This run uses the IHP SG13G2 PDK with a modified .lib file. The gates' delay, capacitance and power values were changed, so the results differ from those of the original IHP SG13G2. The other PDK files (.lef, .gds, wire RC) are unchanged.

==> config.mk <==
export PLATFORM = ihp-sg13g2
export DESIGN_NAME = axil_multi_adder
export DESIGN_NICKNAME = d
export VERILOG_FILES = /design/src/rtl/axil_multi_adder.sv
export SDC_FILE = /design/constraint.sdc
export NUM_CORES = 1
export LEC_CHECK = 0
export ABC_CLOCK_PERIOD_IN_PS = 3600
export BUFFER_PORTS_ARGS = -buffer_cell sg13g2_buf_2
export CAP_MARGIN = 20
export CORE_MARGIN = 22
export CORE_UTILIZATION = 55
export CTS_CLUSTER_SIZE = 4
export DETAILED_ROUTE_END_ITERATION = 7
export LIB_FILES = /design/modified/sg13g2_stdcell_typ_1p20V_25C.lib
export PLACE_DENSITY_LB_ADDON = 0.3
export SYNTH_ARGS = -nofsm -noshare
export SYNTH_HDL_FRONTEND = slang
export SYNTH_SLANG_ARGS = --single-unit
==> constraint.sdc <==
create_clock -name s1_axi_aclk -period 3.6 [get_ports s1_axi_aclk]
set_input_delay 0.9 -clock s1_axi_aclk [delete_from_list [all_inputs] [get_ports s1_axi_aclk]]
set_output_delay 0.9 -clock s1_axi_aclk [all_outputs]
set_load 0.01 [all_outputs]
==> src/rtl/axil_multi_adder.sv <==
// AXI4-Lite slave with NUM_CH add/sub channels (OPA, OPB, CTRL, RESULT) and sticky carry/borrow status.
// Independent registered write and read handshakes; the result is committed on the CTRL write handshake edge.
module axil_multi_adder #(
    parameter int NUM_CH     = 4,
    parameter int DATA_WIDTH = 32,
    parameter int ADDR_WIDTH = 8
) (
    input  logic                    s1_axi_aclk,
    input  logic                    s1_axi_aresetn,
    input  logic [ADDR_WIDTH-1:0]   s1_axi_awaddr,
    input  logic                    s1_axi_awvalid,
    output logic                    s1_axi_awready,
    input  logic [DATA_WIDTH-1:0]   s1_axi_wdata,
    input  logic [DATA_WIDTH/8-1:0] s1_axi_wstrb,
    input  logic                    s1_axi_wvalid,
    output logic                    s1_axi_wready,
    output logic [1:0]              s1_axi_bresp,
    output logic                    s1_axi_bvalid,
    input  logic                    s1_axi_bready,
    input  logic [ADDR_WIDTH-1:0]   s1_axi_araddr,
    input  logic                    s1_axi_arvalid,
    output logic                    s1_axi_arready,
    output logic [DATA_WIDTH-1:0]   s1_axi_rdata,
    output logic [1:0]              s1_axi_rresp,
    output logic                    s1_axi_rvalid,
    input  logic                    s1_axi_rready
);
    localparam int          NB      = DATA_WIDTH / 8;
    localparam logic [31:0] ID_WORD = {16'hADD2, 16'(NUM_CH)};

    typedef enum logic {W_IDLE, W_RESP} wstate_e;
    typedef enum logic {R_IDLE, R_DATA} rstate_e;

    wstate_e wstate_q, wstate_d;
    rstate_e rstate_q, rstate_d;
    logic awready_q, awready_d, bvalid_q, bvalid_d, arready_q, arready_d, rvalid_q, rvalid_d;
    logic [1:0] bresp_q, bresp_d, rresp_q, rresp_d;
    logic [DATA_WIDTH-1:0] rdata_q, rdata_d;

    logic [NUM_CH-1:0][DATA_WIDTH-1:0] opa_q, opa_d, opb_q, opb_d, res_q, res_d;
    logic [NUM_CH-1:0][1:0]            ctrl_q, ctrl_d;
    logic [NUM_CH-1:0]                 status_q, status_d, sts_set, sts_clr;

    logic [DATA_WIDTH-1:0] wmask, x, y, rd_val;
    logic [DATA_WIDTH:0]   sum;
    logic [3:0]            wch, rch;
    logic [1:0]            woff, roff;
    logic                  w_err, r_err;
    logic                  addr_lsb_unused;

    assign wch  = s1_axi_awaddr[7:4];
    assign woff = s1_axi_awaddr[3:2];
    assign rch  = s1_axi_araddr[7:4];
    assign roff = s1_axi_araddr[3:2];
    assign addr_lsb_unused = ^{s1_axi_awaddr[1:0], s1_axi_araddr[1:0]};

    always_comb begin
        for (int b = 0; b < NB; b++) wmask[8*b +: 8] = {8{s1_axi_wstrb[b]}};
    end

    always_comb begin : wr_path
        wstate_d  = wstate_q;
        awready_d = 1'b0;
        bvalid_d  = bvalid_q;
        bresp_d   = bresp_q;
        opa_d     = opa_q;
        opb_d     = opb_q;
        ctrl_d    = ctrl_q;
        res_d     = res_q;
        sts_set   = '0;
        sts_clr   = '0;
        w_err     = 1'b1;
        x         = '0;
        y         = '0;
        sum       = '0;
        case (wstate_q)
            W_IDLE: begin
                if (awready_q) begin
                    if (s1_axi_awvalid && s1_axi_wvalid) begin
                        for (int i = 0; i < NUM_CH; i++) begin
                            if (wch == 4'(i)) begin
                                w_err = 1'b0;
                                case (woff)
                                    2'd0: opa_d[i] = (opa_q[i] & ~wmask) | (s1_axi_wdata & wmask);
                                    2'd1: opb_d[i] = (opb_q[i] & ~wmask) | (s1_axi_wdata & wmask);
                                    2'd2: if (s1_axi_wstrb[0]) begin
                                        ctrl_d[i] = s1_axi_wdata[1:0];
                                        // GO acts on the mode bits carried by this very write
                                        if (s1_axi_wdata[2]) begin
                                            x   = s1_axi_wdata[1] ? res_q[i] : opa_q[i];
                                            y   = s1_axi_wdata[1] ? opa_q[i] : opb_q[i];
                                            sum = s1_axi_wdata[0] ? {1'b0, x} - {1'b0, y}
                                                                  : {1'b0, x} + {1'b0, y};
                                            res_d[i]   = sum[DATA_WIDTH-1:0];
                                            sts_set[i] = sum[DATA_WIDTH];
                                        end
                                    end
                                    default: w_err = 1'b1;
                                endcase
                            end
                        end
                        if (s1_axi_awaddr[7:2] == 6'h3C) begin
                            w_err   = 1'b0;
                            sts_clr = s1_axi_wdata[NUM_CH-1:0] & wmask[NUM_CH-1:0];
                        end
                        if (w_err) begin
                            opa_d = opa_q; opb_d = opb_q; ctrl_d = ctrl_q; res_d = res_q;
                        end
                        bvalid_d = 1'b1;
                        bresp_d  = w_err ? 2'b10 : 2'b00;
                        wstate_d = W_RESP;
                    end
                end else if (s1_axi_awvalid && s1_axi_wvalid) begin
                    awready_d = 1'b1;
                end
            end
            W_RESP: if (s1_axi_bready) begin
                bvalid_d = 1'b0;
                wstate_d = W_IDLE;
            end
        endcase
        // set beats clear on the same bit
        status_d = (status_q & ~sts_clr) | sts_set;
    end

    always_comb begin : rd_path
        rstate_d  = rstate_q;
        arready_d = 1'b0;
        rvalid_d  = rvalid_q;
        rdata_d   = rdata_q;
        rresp_d   = rresp_q;
        rd_val    = '0;
        r_err     = 1'b1;
        for (int i = 0; i < NUM_CH; i++) begin
            if (rch == 4'(i)) begin
                r_err = 1'b0;
                case (roff)
                    2'd0: rd_val = opa_q[i];
                    2'd1: rd_val = opb_q[i];
                    2'd2: rd_val = DATA_WIDTH'(ctrl_q[i]);
                    default: rd_val = res_q[i];
                endcase
            end
        end
        if (s1_axi_araddr[7:2] == 6'h3C) begin
            r_err  = 1'b0;
            rd_val = DATA_WIDTH'(status_q);
        end else if (s1_axi_araddr[7:2] == 6'h3D) begin
            r_err  = 1'b0;
            rd_val = DATA_WIDTH'(ID_WORD);
        end
        case (rstate_q)
            R_IDLE: begin
                if (arready_q) begin
                    if (s1_axi_arvalid) begin
                        rdata_d  = r_err ? '0 : rd_val;
                        rresp_d  = r_err ? 2'b10 : 2'b00;
                        rvalid_d = 1'b1;
                        rstate_d = R_DATA;
                    end
                end else if (s1_axi_arvalid) begin
                    arready_d = 1'b1;
                end
            end
            R_DATA: if (s1_axi_rready) begin
                rvalid_d = 1'b0;
                rstate_d = R_IDLE;
            end
        endcase
    end

    always_ff @(posedge s1_axi_aclk or negedge s1_axi_aresetn) begin
        if (!s1_axi_aresetn) begin
            wstate_q  <= W_IDLE;
            rstate_q  <= R_IDLE;
            awready_q <= 1'b0;
            bvalid_q  <= 1'b0;
            bresp_q   <= 2'b00;
            arready_q <= 1'b0;
            rvalid_q  <= 1'b0;
            rresp_q   <= 2'b00;
            rdata_q   <= '0;
            opa_q     <= '0;
            opb_q     <= '0;
            res_q     <= '0;
            ctrl_q    <= '0;
            status_q  <= '0;
        end else begin
            wstate_q  <= wstate_d;
            rstate_q  <= rstate_d;
            awready_q <= awready_d;
            bvalid_q  <= bvalid_d;
            bresp_q   <= bresp_d;
            arready_q <= arready_d;
            rvalid_q  <= rvalid_d;
            rresp_q   <= rresp_d;
            rdata_q   <= rdata_d;
            opa_q     <= opa_d;
            opb_q     <= opb_d;
            res_q     <= res_d;
            ctrl_q    <= ctrl_d;
            status_q  <= status_d;
        end
    end

    assign s1_axi_awready = awready_q;
    assign s1_axi_wready  = awready_q;
    assign s1_axi_bvalid  = bvalid_q;
    assign s1_axi_bresp   = bresp_q;
    assign s1_axi_arready = arready_q;
    assign s1_axi_rvalid  = rvalid_q;
    assign s1_axi_rdata   = rdata_q;
    assign s1_axi_rresp   = rresp_q;
endmodule

==> ihp-sg13g2_excerpts/config.mk <==
# From ihp-sg13g2/config.mk (excerpt)
# The design's config.mk overrides what is set with ?=.
export DONT_USE_CELLS += \
sg13g2_lgcp_1 \
sg13g2_sighold \
sg13g2_slgcp_1 \
sg13g2_dfrbp_2
export IO_PLACER_V ?= Metal2
export IO_PLACER_H ?= Metal3
export MIN_ROUTING_LAYER    ?= Metal2
export MAX_ROUTING_LAYER    ?= Metal5
==> ihp-sg13g2_excerpts/tech.lef <==
# From ihp-sg13g2/lef/sg13g2_tech.lef (excerpt)
LAYER Metal1
  TYPE ROUTING ;
  DIRECTION HORIZONTAL ;
  PITCH 0.42 ;
  WIDTH 0.16 ;
END Metal1
LAYER Metal2
  TYPE ROUTING ;
  DIRECTION VERTICAL ;
  PITCH 0.48 ;
  WIDTH 0.20 ;
END Metal2
LAYER Metal3
  TYPE ROUTING ;
  DIRECTION HORIZONTAL ;
  PITCH 0.42 ;
  WIDTH 0.20 ;
END Metal3
LAYER Metal4
  TYPE ROUTING ;
  DIRECTION VERTICAL ;
  PITCH 0.48 ;
  WIDTH 0.20 ;
END Metal4
LAYER Metal5
  TYPE ROUTING ;
  DIRECTION HORIZONTAL ;
  PITCH 0.42 ;
  WIDTH 0.20 ;
END Metal5
# From ihp-sg13g2/lef/sg13g2_stdcell.lef (excerpt)
SITE CoreSite
  CLASS CORE ;
  SIZE 0.48 BY 3.78 ;
END CoreSite
==> ihp-sg13g2_excerpts/setRC.tcl <==
# From ihp-sg13g2/setRC.tcl (excerpt)
# kohm/um and pF/um, for estimates until the routed wires are extracted.
set_layer_rc -layer Metal2 -resistance 2.53519E-03 -capacitance 1.69121E-04
set_layer_rc -layer Metal3 -resistance 1.54329E-03 -capacitance 1.82832E-04
set_layer_rc -layer Metal4 -resistance 6.31424E-04 -capacitance 1.66454E-04
set_layer_rc -layer Metal5 -resistance 6.84051E-04 -capacitance 8.57431E-05
set_wire_rc -signal -resistance 2.07259E-03 -capacitance 1.73072E-04
set_wire_rc -clock -resistance 2.48603E-03 -capacitance 1.44812E-04
==> ihp-sg13g2_excerpts/modified/cells.lib <==
/* Modified .lib (not the original IHP SG13G2 values) */
/* Excerpt of the modified library that the flow read. Cells: for some kinds of gate, the type with
   the most total area after synthesis of the first run. Some cells of the worst setup path after
   layout of the first run are included. Delay tables are given for some arcs of that path, cut to
   the rows and columns near its slews and loads. Where several tables fit an arc's edges, the
   slowest sets its delay; tables that set no delay on this path are left out. Further tables are
   examples, with their first few index points only. Everything else is left out. */
/* /design/modified/sg13g2_stdcell_typ_1p20V_25C.lib (modified) */
library (sg13g2_stdcell_typ_1p20V_25C) {
  delay_model : table_lookup;
  capacitive_load_unit (1,pf);
  leakage_power_unit : "1pW";
  time_unit : "1ns";
  voltage_unit : "1V";
  input_threshold_pct_fall : 50;
  input_threshold_pct_rise : 50;
  nom_voltage : 1.2;
  output_threshold_pct_fall : 50;
  output_threshold_pct_rise : 50;
  slew_lower_threshold_pct_fall : 20;
  slew_lower_threshold_pct_rise : 20;
  slew_upper_threshold_pct_fall : 80;
  slew_upper_threshold_pct_rise : 80;
  power_lut_template (POWER_7x7ds1) {
    variable_1 : input_transition_time;
    variable_2 : total_output_net_capacitance;
  }
  lu_table_template (TIMING_DELAY_7x7ds1) {
    variable_1 : input_net_transition;
    variable_2 : total_output_net_capacitance;
  }
  power_lut_template (passive_POWER_7x1ds1) {
    variable_1 : input_transition_time;
  }
  cell (sg13g2_a21oi_1) {
    area : 9.072;
    cell_leakage_power : 326.259;
    pin (Y) {
      direction : "output";
      function : "!((A1*A2)+B1)";
    }
    pin (A1) {
      direction : "input";
      capacitance : 0.00373726;
    }
    pin (A2) {
      direction : "input";
      capacitance : 0.00378137;
    }
    pin (B1) {
      direction : "input";
      capacitance : 0.00356908;
    }
  }
  cell (sg13g2_a221oi_1) {
    area : 14.5152;
    pin (Y) {
      direction : "output";
      function : "!((A1*A2)+(B1*B2)+C1)";
      timing () {
        related_pin : "B1";
        timing_sense : negative_unate;
        timing_type : combinational;
        when : "(A1 * !A2 * B2 * !C1)";
        cell_rise (TIMING_DELAY_7x7ds1) {
          index_1 ("0.0186, 0.0966");
          index_2 ("0.001, 0.0234");
          values ( \
            "0.0811203, 0.251797", \
            "0.103789, 0.277058" \
          );
        }
      }
    }
    pin (A1) {
      direction : "input";
      capacitance : 0.00367852;
    }
    pin (A2) {
      direction : "input";
      capacitance : 0.00372306;
    }
    pin (B1) {
      direction : "input";
      capacitance : 0.00362642;
    }
    pin (B2) {
      direction : "input";
      capacitance : 0.00374553;
    }
    pin (C1) {
      direction : "input";
      capacitance : 0.00354132;
    }
  }
  cell (sg13g2_and2_1) {
    area : 9.072;
    cell_leakage_power : 268.34;
    pin (X) {
      direction : "output";
      function : "(A*B)";
      timing () {
        related_pin : "A";
        timing_sense : positive_unate;
        timing_type : combinational;
        cell_rise (TIMING_DELAY_7x7ds1) {
          index_1 ("0.0186, 0.0966");
          index_2 ("0.001, 0.0234, 0.039");
          values ( \
            "0.0411044, 0.0837508, 0.110847", \
            "0.0610621, 0.104312, 0.131361" \
          );
        }
      }
    }
    pin (A) {
      direction : "input";
      capacitance : 0.0031782;
    }
    pin (B) {
      direction : "input";
      capacitance : 0.00317015;
    }
  }
  cell (sg13g2_buf_1) {
    area : 7.2576;
    cell_leakage_power : 274.689;
    pin (X) {
      direction : "output";
      function : "A";
      timing () {
        related_pin : "A";
        timing_sense : positive_unate;
        timing_type : combinational;
        cell_fall (TIMING_DELAY_7x7ds1) {
          index_1 ("0.0966, 0.174");
          index_2 ("0.001, 0.0234");
          values ( \
            "0.0581273, 0.0966525", \
            "0.0716863, 0.111156" \
          );
        }
      }
    }
    pin (A) {
      direction : "input";
      capacitance : 0.00282924;
    }
  }
  cell (sg13g2_dfrbpq_1) {
    area : 48.9888;
    cell_leakage_power : 1102.71;
    pin (Q) {
      direction : "output";
      function : "IQ";
      timing () {
        related_pin : "CLK";
        timing_sense : non_unate;
        timing_type : rising_edge;
        cell_rise (TIMING_DELAY_7x7ds1) {
          index_1 ("0.0186, 0.0966, 0.174");
          index_2 ("0.001, 0.0234, 0.039");
          values ( \
            "0.104729, 0.148443, 0.177464", \
            "0.129902, 0.174, 0.2031", \
            "0.1471, 0.191118, 0.22021" \
          );
        }
      }
    }
    pin (CLK) {
      direction : "input";
      capacitance : 0.00379446;
      internal_power () {
        rise_power (passive_POWER_7x1ds1) {
          index_1 ("0.0186, 0.0966");
          values ( \
            "0.0149132, 0.0143917" \
          );
        }
      }
    }
    pin (D) {
      direction : "input";
      capacitance : 0.00194488;
    }
    pin (RESET_B) {
      direction : "input";
      capacitance : 0.00696872;
    }
    ff (IQ,IQN) {
      clear : "RESET_B'";
      clocked_on : "CLK";
      next_state : "D";
    }
  }
  cell (sg13g2_inv_1) {
    area : 5.4432;
    cell_leakage_power : 145.537;
    pin (Y) {
      direction : "output";
      function : "!(A)";
      timing () {
        related_pin : "A";
        timing_sense : negative_unate;
        timing_type : combinational;
        cell_rise (TIMING_DELAY_7x7ds1) {
          index_1 ("0.0186, 0.0966");
          index_2 ("0.001, 0.0234");
          values ( \
            "0.0185082, 0.0764072", \
            "0.0358501, 0.114641" \
          );
        }
      }
    }
    pin (A) {
      direction : "input";
      capacitance : 0.0031542;
    }
  }
  cell (sg13g2_mux2_1) {
    area : 18.144;
    cell_leakage_power : 601.067;
    pin (X) {
      direction : "output";
      function : "(!S*A0)+(S*A1)";
      timing () {
        related_pin : "A0";
        timing_sense : positive_unate;
        timing_type : combinational;
        cell_rise (TIMING_DELAY_7x7ds1) {
          index_1 ("0.0186, 0.0966");
          index_2 ("0.001, 0.0234, 0.039");
          values ( \
            "0.0629876, 0.119291, 0.154682", \
            "0.0913016, 0.14787, 0.183338" \
          );
        }
      }
      internal_power () {
        related_pin : "S";
        rise_power (POWER_7x7ds1) {
          index_1 ("0.0186, 0.0966, 0.174");
          index_2 ("0.001, 0.0234");
          values ( \
            "0.00971214, 0.0101194", \
            "0.00961441, 0.010001", \
            "0.00958103, 0.00989186" \
          );
        }
      }
    }
    pin (A0) {
      direction : "input";
      capacitance : 0.00347569;
    }
    pin (A1) {
      direction : "input";
      capacitance : 0.00360576;
    }
    pin (S) {
      direction : "input";
      capacitance : 0.00631289;
    }
  }
  cell (sg13g2_nand2_1) {
    area : 7.2576;
    cell_leakage_power : 155.179;
    pin (Y) {
      direction : "output";
      function : "!(A*B)";
    }
    pin (A) {
      direction : "input";
      capacitance : 0.00389601;
    }
    pin (B) {
      direction : "input";
      capacitance : 0.00402046;
    }
  }
  cell (sg13g2_nand4_1) {
    area : 10.8864;
    pin (Y) {
      direction : "output";
      function : "!(A*B*C*D)";
      timing () {
        related_pin : "C";
        timing_sense : negative_unate;
        timing_type : combinational;
        cell_fall (TIMING_DELAY_7x7ds1) {
          index_1 ("0.0186, 0.0966");
          index_2 ("0.001, 0.0234");
          values ( \
            "0.0744383, 0.241687", \
            "0.0985496, 0.269876" \
          );
        }
      }
    }
    pin (A) {
      direction : "input";
      capacitance : 0.00387589;
    }
    pin (B) {
      direction : "input";
      capacitance : 0.00406396;
    }
    pin (C) {
      direction : "input";
      capacitance : 0.00408924;
    }
    pin (D) {
      direction : "input";
      capacitance : 0.00404911;
    }
  }
  cell (sg13g2_nor2_1) {
    area : 7.2576;
    cell_leakage_power : 215.601;
    pin (Y) {
      direction : "output";
      function : "!(A+B)";
    }
    pin (A) {
      direction : "input";
      capacitance : 0.00337515;
    }
    pin (B) {
      direction : "input";
      capacitance : 0.00324016;
    }
  }
  cell (sg13g2_nor4_2) {
    area : 21.7728;
    pin (Y) {
      direction : "output";
      function : "!(A+B+C+D)";
      timing () {
        related_pin : "A";
        timing_sense : negative_unate;
        timing_type : combinational;
        cell_fall (TIMING_DELAY_7x7ds1) {
          index_1 ("0.0186, 0.0966");
          index_2 ("0.001, 0.0468, 0.078");
          values ( \
            "0.0215551, 0.065662, 0.0935477", \
            "0.0478837, 0.102941, 0.13218" \
          );
        }
      }
    }
    pin (A) {
      direction : "input";
      capacitance : 0.00639236;
    }
    pin (B) {
      direction : "input";
      capacitance : 0.00634605;
    }
    pin (C) {
      direction : "input";
      capacitance : 0.00629599;
    }
    pin (D) {
      direction : "input";
      capacitance : 0.00614271;
    }
  }
  cell (sg13g2_o21ai_1) {
    area : 9.072;
    cell_leakage_power : 168.431;
    pin (Y) {
      direction : "output";
      function : "!((A1+A2)*B1)";
      timing () {
        related_pin : "A1";
        timing_sense : negative_unate;
        timing_type : combinational;
        cell_fall (TIMING_DELAY_7x7ds1) {
          index_1 ("0.0186, 0.0966, 0.174, 0.3294");
          index_2 ("0.001, 0.0234");
          values ( \
            "0.044489, 0.135729", \
            "0.0702837, 0.169493", \
            "0.0862906, 0.198046", \
            "0.107011, 0.244367" \
          );
        }
      }
    }
    pin (A1) {
      direction : "input";
      capacitance : 0.00472017;
    }
    pin (A2) {
      direction : "input";
      capacitance : 0.00467684;
    }
    pin (B1) {
      direction : "input";
      capacitance : 0.00449348;
    }
  }
  cell (sg13g2_or2_1) {
    area : 9.072;
    cell_leakage_power : 302.174;
    pin (X) {
      direction : "output";
      function : "(A+B)";
      timing () {
        related_pin : "A";
        timing_sense : positive_unate;
        timing_type : combinational;
        cell_rise (TIMING_DELAY_7x7ds1) {
          index_1 ("0.0186, 0.0966, 0.174");
          index_2 ("0.001, 0.0234");
          values ( \
            "0.0383294, 0.0831919", \
            "0.0636007, 0.108819", \
            "0.079898, 0.125708" \
          );
        }
      }
    }
    pin (A) {
      direction : "input";
      capacitance : 0.00353031;
    }
    pin (B) {
      direction : "input";
      capacitance : 0.00328488;
    }
  }
  cell (sg13g2_tielo) {
    area : 7.2576;
    cell_leakage_power : 146.934;
    pin (L_LO) {
      direction : "output";
      function : "0";
    }
  }
  cell (sg13g2_xnor2_1) {
    area : 14.5152;
    cell_leakage_power : 266.831;
    pin (Y) {
      direction : "output";
      function : "!(A^B)";
      timing () {
        related_pin : "A";
        timing_sense : non_unate;
        timing_type : combinational;
        cell_rise (TIMING_DELAY_7x7ds1) {
          index_1 ("0.0186, 0.0966");
          index_2 ("0.001, 0.0234, 0.039");
          values ( \
            "0.0364454, 0.124898, 0.185152", \
            "0.0548983, 0.146451, 0.206949" \
          );
        }
      }
      internal_power () {
        related_pin : "B";
        rise_power (POWER_7x7ds1) {
          index_1 ("0.0186, 0.0966, 0.174");
          index_2 ("0.001, 0.0234");
          values ( \
            "0.010182, 0.0101396", \
            "0.00975036, 0.00995215", \
            "0.0097575, 0.00997" \
          );
        }
      }
    }
    pin (A) {
      direction : "input";
      capacitance : 0.00657749;
    }
    pin (B) {
      direction : "input";
      capacitance : 0.00595332;
    }
  }
}
# results with the modified .lib
# ---- Word level (Yosys, flattened, before mapping)
# Cells that the tools add are included.
dict set report op_classes {
  n_addsub 8
  n_eq_ne 19
  n_mux 83
  bitwise_logic 25
  n_reduce_logical 26
}
# cell count
set ops {}
lappend ops {{2-to-1 mux 32 bit} 15}
lappend ops {{case mux 32 bit (3 select lines)} 4}
lappend ops {{bitwise AND 32 bit} 9}
lappend ops {{OR 32 bit} 8}
lappend ops {{adder 32 x 32 -> 33 bit} 4}
lappend ops {{2-to-1 mux 33 bit} 4}
lappend ops {{subtractor 32 x 32 -> 33 bit} 4}
lappend ops {{AND reduction 6 bit} 8}
lappend ops {{2-to-1 mux 1 bit} 47}
lappend ops {{NOT 32 bit} 1}
lappend ops {{AND reduction 8 bit} 4}
lappend ops {{2-to-1 mux 4 bit} 7}
lappend ops {{AND reduction 7 bit} 4}
lappend ops {{== test 6 bit, second input constant} 3}
lappend ops {{== test 4 x 2 -> 1 bit, second input constant} 4}
lappend ops {{!= test 2 bit, second input constant} 6}
lappend ops {{AND reduction 3 bit} 4}
lappend ops {{bitwise AND 4 bit} 2}
lappend ops {{== test 4 x 1 -> 1 bit, second input constant} 2}
lappend ops {{zero test 4 bit} 2}
lappend ops {{case mux 1 bit (2 select lines)} 4}
lappend ops {{== test 2 x 1 -> 1 bit, second input constant} 2}
lappend ops {{== test 2 bit, second input constant} 2}
lappend ops {{zero test 2 bit} 2}
lappend ops {{6 further kinds} 9}
dict set report word_totals {
  ff_bits 438
  in_bits 59
  out_inout_bits 41
  word_cells 187
}

# ---- Longest topological paths before layout
# Gate-level depths: netlist of the first run.
dict set report depth {
  ltp_word 13
  mapped_depth 31
  ltp_nobuf 19
}

# ---- Least setup slack after synthesis of the first run
# OpenSTA, ideal clock, no wires.
dict set report synth_timing {
  path_kind {input to register}
  startpoint {in s1_axi_wdata[1]}
  endpoint {reg res_q[94] in the netlist's numbering}
  setup_ns 0.091
  t_arrival_ns 3.438
  required_ns 3.509
  slack_ns 0.071
  path_stages 28
  path_buffers 9
  cell_sequence {buf_16 buf_16 buf_16 buf_8 buf_8 buf_4 mux2_1 nor2_2 nand4_1 buf_2 nor4_2 buf_4 nand3_1 o21ai_1 xor2_1 nand2_1 nand3_1 o21ai_1 o21ai_1 a21o_1 buf_4 a221oi_1 nor2_2 a221oi_1 nor3_2 xnor2_1 mux2_1 a221oi_1}
}
dict set report synth_between {
  elab_chain_len 3
  word_cells_on_any_way 5
  classes_between {add/sub (2); mux (3)}
}
# item line_no
set synth_rtl {}
lappend synth_rtl {{start: declaration} 13} ;# input logic [DATA_WIDTH-1:0] s1_axi_wdata,
lappend synth_rtl {{2-to-1 mux 32 bit (on tied branches)} {90, 91}}
lappend synth_rtl {{adder 32 x 32 -> 33 bit or subtractor 32 x 32 -> 33 bit (tied branches)} {93, 92}}
lappend synth_rtl {{2-to-1 mux 33 bit (*)} 92} ;# sum = s1_axi_wdata[0] ? {1'b0, x} - {1'b0, y}
lappend synth_rtl {{end signal: assignment} 200} ;# res_q <= res_d;
lappend synth_rtl {{end: declaration} 40} ;# logic [NUM_CH-1:0][DATA_WIDTH-1:0] opa_q, opa_d, opb_q, opb_d, res_q, res_d;
# Mark *: on every way between the ends. The rest lies on a longest branch, timed or not.
# A chain may end at the register's enable or synchronous reset.

# ---- Worst setup path after layout of the first run
dict set report layout_timing {
  startpoint {in s1_axi_wdata[1]}
  endpoint {reg status_q[3]}
}
dict set report layout_between {
  elab_chain_len 11
  word_cells_on_any_way 13
  classes_between {add/sub (2); mux (10); bitwise (1)}
}
# item line_no
set layout_rtl {}
lappend layout_rtl {{2-to-1 mux 32 bit (on tied branches)} {90, 91}}
lappend layout_rtl {{adder 32 x 32 -> 33 bit or subtractor 32 x 32 -> 33 bit (tied branches)} {93, 92}}
lappend layout_rtl {{2-to-1 mux 33 bit (*)} 92}
lappend layout_rtl {{2-to-1 mux 1 bit (*)} 89} ;# if (s1_axi_wdata[2]) begin
lappend layout_rtl {{2-to-1 mux 1 bit (*)} 86} ;# 2'd2: if (s1_axi_wstrb[0]) begin
lappend layout_rtl {{2-to-1 mux 1 bit (*)} 83} ;# case (woff)
lappend layout_rtl {{2-to-1 mux 1 bit (*)} 81} ;# if (wch == 4'(i)) begin
lappend layout_rtl {{2-to-1 mux 4 bit (*)} 79} ;# if (s1_axi_awvalid && s1_axi_wvalid) begin
lappend layout_rtl {{2-to-1 mux 4 bit (*)} 78} ;# if (awready_q) begin
lappend layout_rtl {{2-to-1 mux 4 bit (*)} 76} ;# case (wstate_q)
lappend layout_rtl {{OR 4 bit (*)} 123} ;# status_d = (status_q & ~sts_clr) | sts_set;
lappend layout_rtl {{via status_d[3]} 42} ;# logic [NUM_CH-1:0] status_q, status_d, sts_set, sts_clr;
lappend layout_rtl {{end signal: assignment} 202} ;# status_q <= status_d;
lappend layout_rtl {{end: declaration} 42}
# Mark *: on every way through the listed nets, which the timed path passes. The rest lies on a longest branch.

# ---- The excerpt's cells in the synthesized netlist of the first run
# cell_type count total_area_um2
set synth_cells_by_type {}
lappend synth_cells_by_type {dfrbpq_1 436 21359.1}
lappend synth_cells_by_type {mux2_1 533 9670.8}
lappend synth_cells_by_type {xnor2_1 264 3832.0}
lappend synth_cells_by_type {o21ai_1 386 3501.8}
lappend synth_cells_by_type {buf_1 447 3244.1}
lappend synth_cells_by_type {nand2_1 366 2656.3}
lappend synth_cells_by_type {a21oi_1 274 2485.7}
lappend synth_cells_by_type {nor2_1 332 2409.5}
lappend synth_cells_by_type {and2_1 142 1288.2}
lappend synth_cells_by_type {a221oi_1 66 958.0}
lappend synth_cells_by_type {nand4_1 55 598.8}
lappend synth_cells_by_type {inv_1 102 555.2}
lappend synth_cells_by_type {or2_1 47 426.4}
lappend synth_cells_by_type {nor4_2 7 152.4}
lappend synth_cells_by_type {tielo 1 7.3}
lappend synth_cells_by_type {{other types (31)} 1104 13058.4}
lappend synth_cells_by_type {total 4562 66203.9}

# ---- Slew, load and delay along the final worst setup path of the first run
# Extracted parasitics: loads include the wires, and delays are computed at the effective capacitance, not at the whole load.
dict set report layout_path_start {
  path_kind {input to register}
  input_arrival_ns 0.9000
}
# cell_type pins edge_in_out input_wire_delay_ns in_slew_ns load_pF cell_delay_ns out_arrival_ns
set layout_arcs {}
lappend layout_arcs {buf_16 A->X fall->fall 0.0004 0.0009 0.0516 0.0427 0.9431}
lappend layout_arcs {buf_8 A->X fall->fall 0.0020 0.0168 0.0665 0.0574 1.0025}
lappend layout_arcs {buf_8 A->X fall->fall 0.0014 0.0268 0.0653 0.0598 1.0637}
lappend layout_arcs {buf_8 A->X fall->fall 0.0028 0.0272 0.0361 0.0538 1.1203}
lappend layout_arcs {buf_8 A->X fall->fall 0.0004 0.0193 0.0587 0.0564 1.1772}
lappend layout_arcs {nor3_2 A->Y fall->rise 0.0004 0.0247 0.0047 0.0688 1.2464}
lappend layout_arcs {a21o_1 B1->X rise->rise 0.0000 0.0561 0.0164 0.0980 1.3444}
lappend layout_arcs {buf_2 A->X rise->rise 0.0003 0.0668 0.0093 0.0626 1.4072}
lappend layout_arcs {nand4_1 A->Y rise->fall 0.0000 0.0217 0.0067 0.0976 1.5048}
lappend layout_arcs {buf_1 A->X fall->fall 0.0001 0.1011 0.0163 0.0851 1.5900}
lappend layout_arcs {nor4_2 C->Y fall->rise 0.0003 0.0409 0.0050 0.0956 1.6859}
lappend layout_arcs {buf_2 A->X rise->rise 0.0000 0.0819 0.0312 0.0900 1.7759}
lappend layout_arcs {{[10 not listed]} -- -- -- -- -- -- --}
lappend layout_arcs {nand2_1 A->Y fall->rise 0.0000 0.0171 0.0058 0.0336 2.7207}
lappend layout_arcs {o21ai_1 A1->Y rise->fall 0.0000 0.0474 0.0086 0.0861 2.8069}
lappend layout_arcs {buf_2 A->X fall->fall 0.0001 0.0666 0.0186 0.0729 2.8799}
lappend layout_arcs {a22oi_1 A1->Y fall->rise 0.0002 0.0281 0.0086 0.0868 2.9668}
lappend layout_arcs {nor4_2 A->Y rise->fall 0.0001 0.0948 0.0151 0.0641 3.0310}
lappend layout_arcs {a221oi_1 B1->Y fall->rise 0.0003 0.0432 0.0094 0.1525 3.1838}
lappend layout_arcs {o21ai_1 A1->Y rise->fall 0.0001 0.1536 0.0042 0.0975 3.2814}
lappend layout_arcs {buf_2 A->X fall->fall 0.0000 0.0558 0.0179 0.0687 3.3502}
lappend layout_arcs {buf_2 A->X fall->fall 0.0002 0.0272 0.0096 0.0521 3.4025}
lappend layout_arcs {a21o_2 A2->X fall->fall 0.0001 0.0187 0.0260 0.1424 3.5450}
lappend layout_arcs {nand4_1 C->Y fall->rise 0.0006 0.0547 0.0056 0.0585 3.6041}
lappend layout_arcs {nand4_1 C->Y rise->fall 0.0000 0.0589 0.0040 0.1093 3.7134}
dict set report layout_path_end {
  t_arrival_ns 3.7134
  required_ns 3.7531
  slack_ns 0.0397
}

# results with the modified .lib
==> run summary, run 1 <==
Worst vdd ir: 0.00642 V
Synth area leaders: dfrbpq_1 32%, mux2_1 15%, xnor2_1 5.8%
Clock slew at reported path FFs: 0.01 ns
DRT Pass-1 Iters: 5
Top delay family on crit path: simple AND/OR/NAND/NOR gates
Skew-Pair Late Insertion Delay: 0.25 ns
Critical path launch point type: primary input
Sequential-to-total area share from yosys stat: 0.323
Clock sink count: 436
P_int: 0.0159 W
Initial antenna violation count: 0
Drt via density: 6.70
Synthesis Warnings: 1
Diode count: 0
Die Y: 391 um
# DRC: 0
Largest net degree at the start of global routing: 17
CORE AREA: 119,000 sq um
Setup TNS Final: 0 ns
Top cells by count, synth: 533 x mux2_1, 447 x buf_1, 436 x dfrbpq_1, 386 x o21ai_1, 366 x nand2_1
CTS Hold Buffers Added: 0
First-pass GRT wire length: 246,000 um
Syn Std Cell Area: 66,200 sq um
DRT iter0 DRCs: 2,449
Cell Pwr Density: 259 nW/um^2
Slew headroom: 0.604
Port bufs: 93
Layout fillers: 5,983
RePlAce Congestion: 0.516
Grt ovf: 0
Critical path class: in -> reg
CP max-delay cell: a221oi_1
Mean Syn Cell Area: 14.5 sq um
Row count: 91
Top Layer Used: Metal5
CP max stage delay: 0.15 ns
Yosys top cell by area: dfrbpq_1
Seq pwr share: 0.471
HPWL after DPL: 128,000 um
Final nets: 5,398
Die ar.: 153,000 sq um
Most common cell in the synthesized netlist: mux2_1
Clock share of power: 0.407
Metal4 wire length: 10,300 um
Wirelength, routed: 164,000 um
Metal3 routed WL: 74,600 um
Clk_skew: 0.0173 ns
Vias in the first global route: 34,200
WL/cell: 30.8 um
DIE WIDTH: 391 um
Final period utilization: 0.989
Vias: 35,800
Req. time, crit path: 3.75 ns
Final hold viol count: 0
Max Freq: 0.281 GHz
Max-fanout violation count: 1
Crit. End Element: register
Layout Area Growth over Synthesis: 16.0%
Overall power: 0.0199 W
Critical Path AT: 3.71 ns
Outcome: finished, violations left
Hold/Removal Path Class: reg -> reg
Number of max-cap violations: 0
Layout Cells excl Fill: 5,340
Failing checks: max-fanout violations
Most used flip-flop cell after synthesis: dfrbpq_1
Netlist cell types: 46
Share of cells above drive strength 1: 0.0888
CP most frequent cell: buf_2
Sw power: 0.00395 W
Initial cell density of the core: 0.555
Leak Pwr: 7770 nW
Pins over their slew limit: 0
Total track usage: 0.136
Routed Antenna Nets: 0
#FFs+latches synth: 436
Worst Path Buf+Inv: 15
Htree depth: 4
Top cell type's share of synthesized area: 0.323
CTS tree: built
Hold Slack: 0.189 ns
Number of placed cells counting well taps: 5,163
Setup violators final: 0
Total CTS buffers: 126
I/O Pins: 100
RSZ-0062 raised after global routing: yes
Tapcells: 0
Measured slew at the worst slew-check pin: 0.992 ns
Combinational Power Share: 0.122
Clock Root Buffer: buf_16
Synth Instances: 4,562
Bufs on Longest Clock Path: 3
Wire length on Metal2: 79,000 um
Final min period: 3.56 ns
Critical path peak fanout: 8
Switching portion of total power: 0.199
final timing paths:
path                                  from             end  slack (ns)  cells after the start
setup / recovery           s1_axi_wdata[1]     status_q[3]        0.04                     34
hold / removal              s1_axi_arready  s1_axi_arready        0.19                      1
setup reg to reg                 opa_q[96]     status_q[3]        0.61                     28
hold reg to reg             s1_axi_arready  s1_axi_arready        0.19                      1
max in group asynchronous   s1_axi_aresetn       ctrl_q[5]        1.88                      6
min in group asynchronous   s1_axi_aresetn       opb_q[22]        0.85                      1
registers in the layout (all words and copies together) (netlist names):
name            cells
opb_q             128
res_q             128
opa_q             128
rstate_q            1
s1_axi_bresp        1
s1_axi_bvalid       1
s1_axi_rdata       32
s1_axi_awready      1
s1_axi_rresp        1
status_q            4
s1_axi_arready      1
ctrl_q              8
s1_axi_rvalid       1
wstate_q            1
cells in the final DEF (no fill, tap or decap), types with 14 or more instances in the layout:
| master | n |
|---|---|
| buf_1 | 965 |
| mux2_1 | 533 |
| dfrbpq_1 | 436 |
| o21ai_1 | 386 |
| nand2_1 | 366 |
| nor2_1 | 329 |
| a21oi_1 | 272 |
| xnor2_1 | 264 |
| buf_2 | 211 |
| a22oi_1 | 189 |
| and2_1 | 142 |
| buf_16 | 132 |
| nor2b_1 | 129 |
| nor3_1 | 113 |
| inv_1 | 102 |
| xor2_1 | 101 |
| a21o_1 | 90 |
| nand3_1 | 84 |
| nand2b_1 | 66 |
| a221oi_1 | 66 |
| nand4_1 | 55 |
| or2_1 | 47 |
| nor4_1 | 42 |
| buf_4 | 30 |
| nand3b_1 | 29 |
| nor3_2 | 20 |
| a21oi_2 | 14 |
| or3_1 | 14 |
| buf_8 | 14 |
layer usage:
metal | vias to the layer above | global-route usage
Metal1 | 17600 | -
Metal2 | 16700 | 0.323
Metal3 | 1423 | 0.223
Metal4 | 39 | 0.00727
Metal5 | - | 0.000863
logic make-up (layout without fill, tap and decap cells):
logic type | after synthesis | in the layout | synth area share
buf+inv | 679 | 1456 | 0.0881
simple gates | 1512 | 1512 | 0.200
compound gates | 1021 | 1021 | 0.157
xor+xnor | 365 | 365 | 0.0800
flops | 436 | 436 | 0.323
other cells | 1 | 2 | 0.000110
mux | 548 | 548 | 0.153
repair_timing:
item,4_1_cts,5_1_grt
endpoints found under the setup margin,5,17
pin swaps,5,51
hold endpoints to repair,0,0
setup buffers,3,46
resized for setup,1,47
stage by stage:
| step | worst slack, ns | area (sq um) | utilization |
|---|---|---|---|
| 4_1_cts | 0.0242 | 76200 | 0.639 |
| 5_1_grt | -0.110 | 76800 | 0.644 |
| 2_1_floorplan | 0.0709 | 66200 | - |
| 3_3_place_gp | -0.184 | 70300 | 0.590 |
| 3_5_place_dp | -0.425 | 70300 | 0.590 |
| 6_report | 0.0397 | 76800 | 0.644 |
area by class of cell:
cell class | instances | area, sq um | share of cell area
clock buffers | 129 | 5850 | 0.0762
inverters | 104 | 581 | 0.00756
multi-input cells | 3446 | 39200 | 0.510
flip-flops and latches | 436 | 21400 | 0.278
tie cells | 2 | 14.5 | 0.000189
repair buffers | 1223 | 9820 | 0.128
power groups by stage:
stage / Sequential (W) / Clock, W / Combinational (W)
floorplan: 0.00931 / 0 / 0.00172
global route: 0.00937 / 0.00826 / 0.00261
global placement: 0.00938 / 0 / 0.00229
CTS: 0.00935 / 0.00805 / 0.00235
finish: 0.00935 / 0.00808 / 0.00242
detailed placement: 0.00939 / 0 / 0.00233
Power figures use the tool's default switching activity.
==> run 2: changes to the inputs <==
--- a/config.mk
+++ b/config.mk
@@ -9,7 +9,7 @@
 export BUFFER_PORTS_ARGS = -buffer_cell sg13g2_buf_2
 export CAP_MARGIN = 20
 export CORE_MARGIN = 22
-export CORE_UTILIZATION = 55
+export CORE_UTILIZATION = 58
 export CTS_CLUSTER_SIZE = 4
 export DETAILED_ROUTE_END_ITERATION = 7
 export LIB_FILES = /design/modified/sg13g2_stdcell_typ_1p20V_25C.lib
# results with the modified .lib
==> run summary, run 2 (synthesized netlist as in run 1, its figures left out) <==
Final period utilization: 0.986
Hold/Removal Path Class: reg -> reg
Share of cells above drive strength 1: 0.0914
Final nets: 5,387
RSZ-0062 raised after global routing: yes
Leak Pwr: 6950 nW
Clock slew at reported path FFs: 0.01 ns
Setup violators final: 0
Wirelength, routed: 164,000 um
CP max-delay cell: nand4_1
Tapcells: 0
Clock Root Buffer: buf_16
CTS tree: built
Failing checks: max-fanout violations
Layout fillers: 5,408
DIE WIDTH: 382 um
Final min period: 3.55 ns
First-pass GRT wire length: 245,000 um
Outcome: finished, violations left
Total CTS buffers: 126
Storage cell area: 21,400 sq um
Critical Path AT: 3.70 ns
DRT iter0 DRCs: 2,546
CORE AREA: 114,000 sq um
Cell Pwr Density: 258 nW/um^2
Multi-input gate area: 39,200 sq um
RePlAce Congestion: 0.522
Post-DP Area: 70,300 sq um
Worst vdd ir: 0.0255 V
Diode count: 0
Drt via density: 6.78
Hold Slack: 0.186 ns
Req. time, crit path: 3.75 ns
DRT Pass-1 Iters: 5
Max Freq: 0.282 GHz
CP max stage delay: 0.17 ns
Clk_skew: 0.0169 ns
Die Y: 382 um
HPWL after DPL: 127,000 um
Die ar.: 146,000 sq um
Max-fanout violation count: 1
Skew-Pair Late Insertion Delay: 0.25 ns
Critical path class: in -> reg
Grt ovf: 0
Layout Area Growth over Synthesis: 15.9%
Final hold viol count: 0
Port bufs: 93
I/O Pins: 100
Number of max-cap violations: 0
Reg2Reg Setup Slack: 0.55 ns
Vias in the first global route: 34,100
Worst Path Buf+Inv: 14
Routed Antenna Nets: 0
CP most frequent cell: buf_2
Vias: 36,100
Setup TNS Final: 0 ns
Critical path peak fanout: 7
Largest registers: opa_q x128, opb_q x128, res_q x128
Largest net degree at the start of global routing: 17
Crit. End Element: register
# DRC: 0
Measured slew at the worst slew-check pin: 0.613 ns
Pins over their slew limit: 0
CTS Hold Buffers Added: 0
Initial antenna violation count: 0
Total track usage: 0.142
Htree depth: 4
Row count: 89
Top delay family on crit path: compound AO/OA/AOI/OAI gates
Bufs on Longest Clock Path: 3
Initial cell density of the core: 0.583
Clock sink count: 436
Final instance area: 76,700 sq um
Slew headroom: 0.756
Most frequent cells in the layout: 942 x buf_1, 533 x mux2_1, 436 x dfrbpq_1, 386 x o21ai_1, 363 x nand2_1
Commonest non-fill, non-tap cell in the layout: buf_1
WL/cell: 30.7 um
Critical path launch point type: primary input
[run 2: stage by stage]
stage | util | cells | power, W | setup slack (ns)
6_report | 0.676 | 5329 | 0.0198 | 0.0501
5_1_grt | 0.676 | 5329 | 0.0202 | -0.0929
4_1_cts | 0.671 | 5293 | 0.0197 | 0.00116
3_5_place_dp | 0.619 | 5164 | 0.0117 | -0.299
3_3_place_gp | 0.619 | 5163 | 0.0117 | -0.221
2_1_floorplan | - | 4563 | 0.0110 | 0.0709
[run 2: timing repair]
| item | CTS | global route |
|---|---|---|
| setup buffers | 0 | 39 |
| endpoints found under the setup margin | 2 | 19 |
| pin swaps | 0 | 67 |
| resized for setup | 1 | 46 |
[run 2: layout make-up]
cell class                      count  share of cell area
Inverter                          104             0.00757
Timing Repair Buffer             1212               0.127
Multi-Input combinational cell   3446               0.511
Clock buffer                      129              0.0763
Tie cell                            2            0.000189
Sequential cell                   436               0.278
[run 2: worst paths after layout]
kind	startpoint	endpoint	depth (start not counted)
setup / recovery	s1_axi_wdata[1]	res_q[127]	33
hold reg to reg	s1_axi_arready	s1_axi_arready	1
min in group asynchronous	s1_axi_aresetn	opb_q[94]	1
setup reg to reg	opa_q[97]	res_q[127]	32
max in group asynchronous	s1_axi_aresetn	opb_q[15]	6
hold / removal	s1_axi_arready	s1_axi_arready	1
[run 2: layer usage]
metal / track usage / vias to the layer above / routed length, um
Metal5: 0.000716 / - / 381
Metal4: 0.00847 / 34 / 12600
Metal3: 0.225 / 1723 / 72300
Metal2: 0.345 / 16800 / 78400
Metal1: - / 17600 / -
[run 2: power by group]
group,internal (W),total (W),switching (W)
combinational,0.00108,0.00242,0.00134
clock,0.00561,0.00805,0.00243
sequential,0.00920,0.00935,0.000151
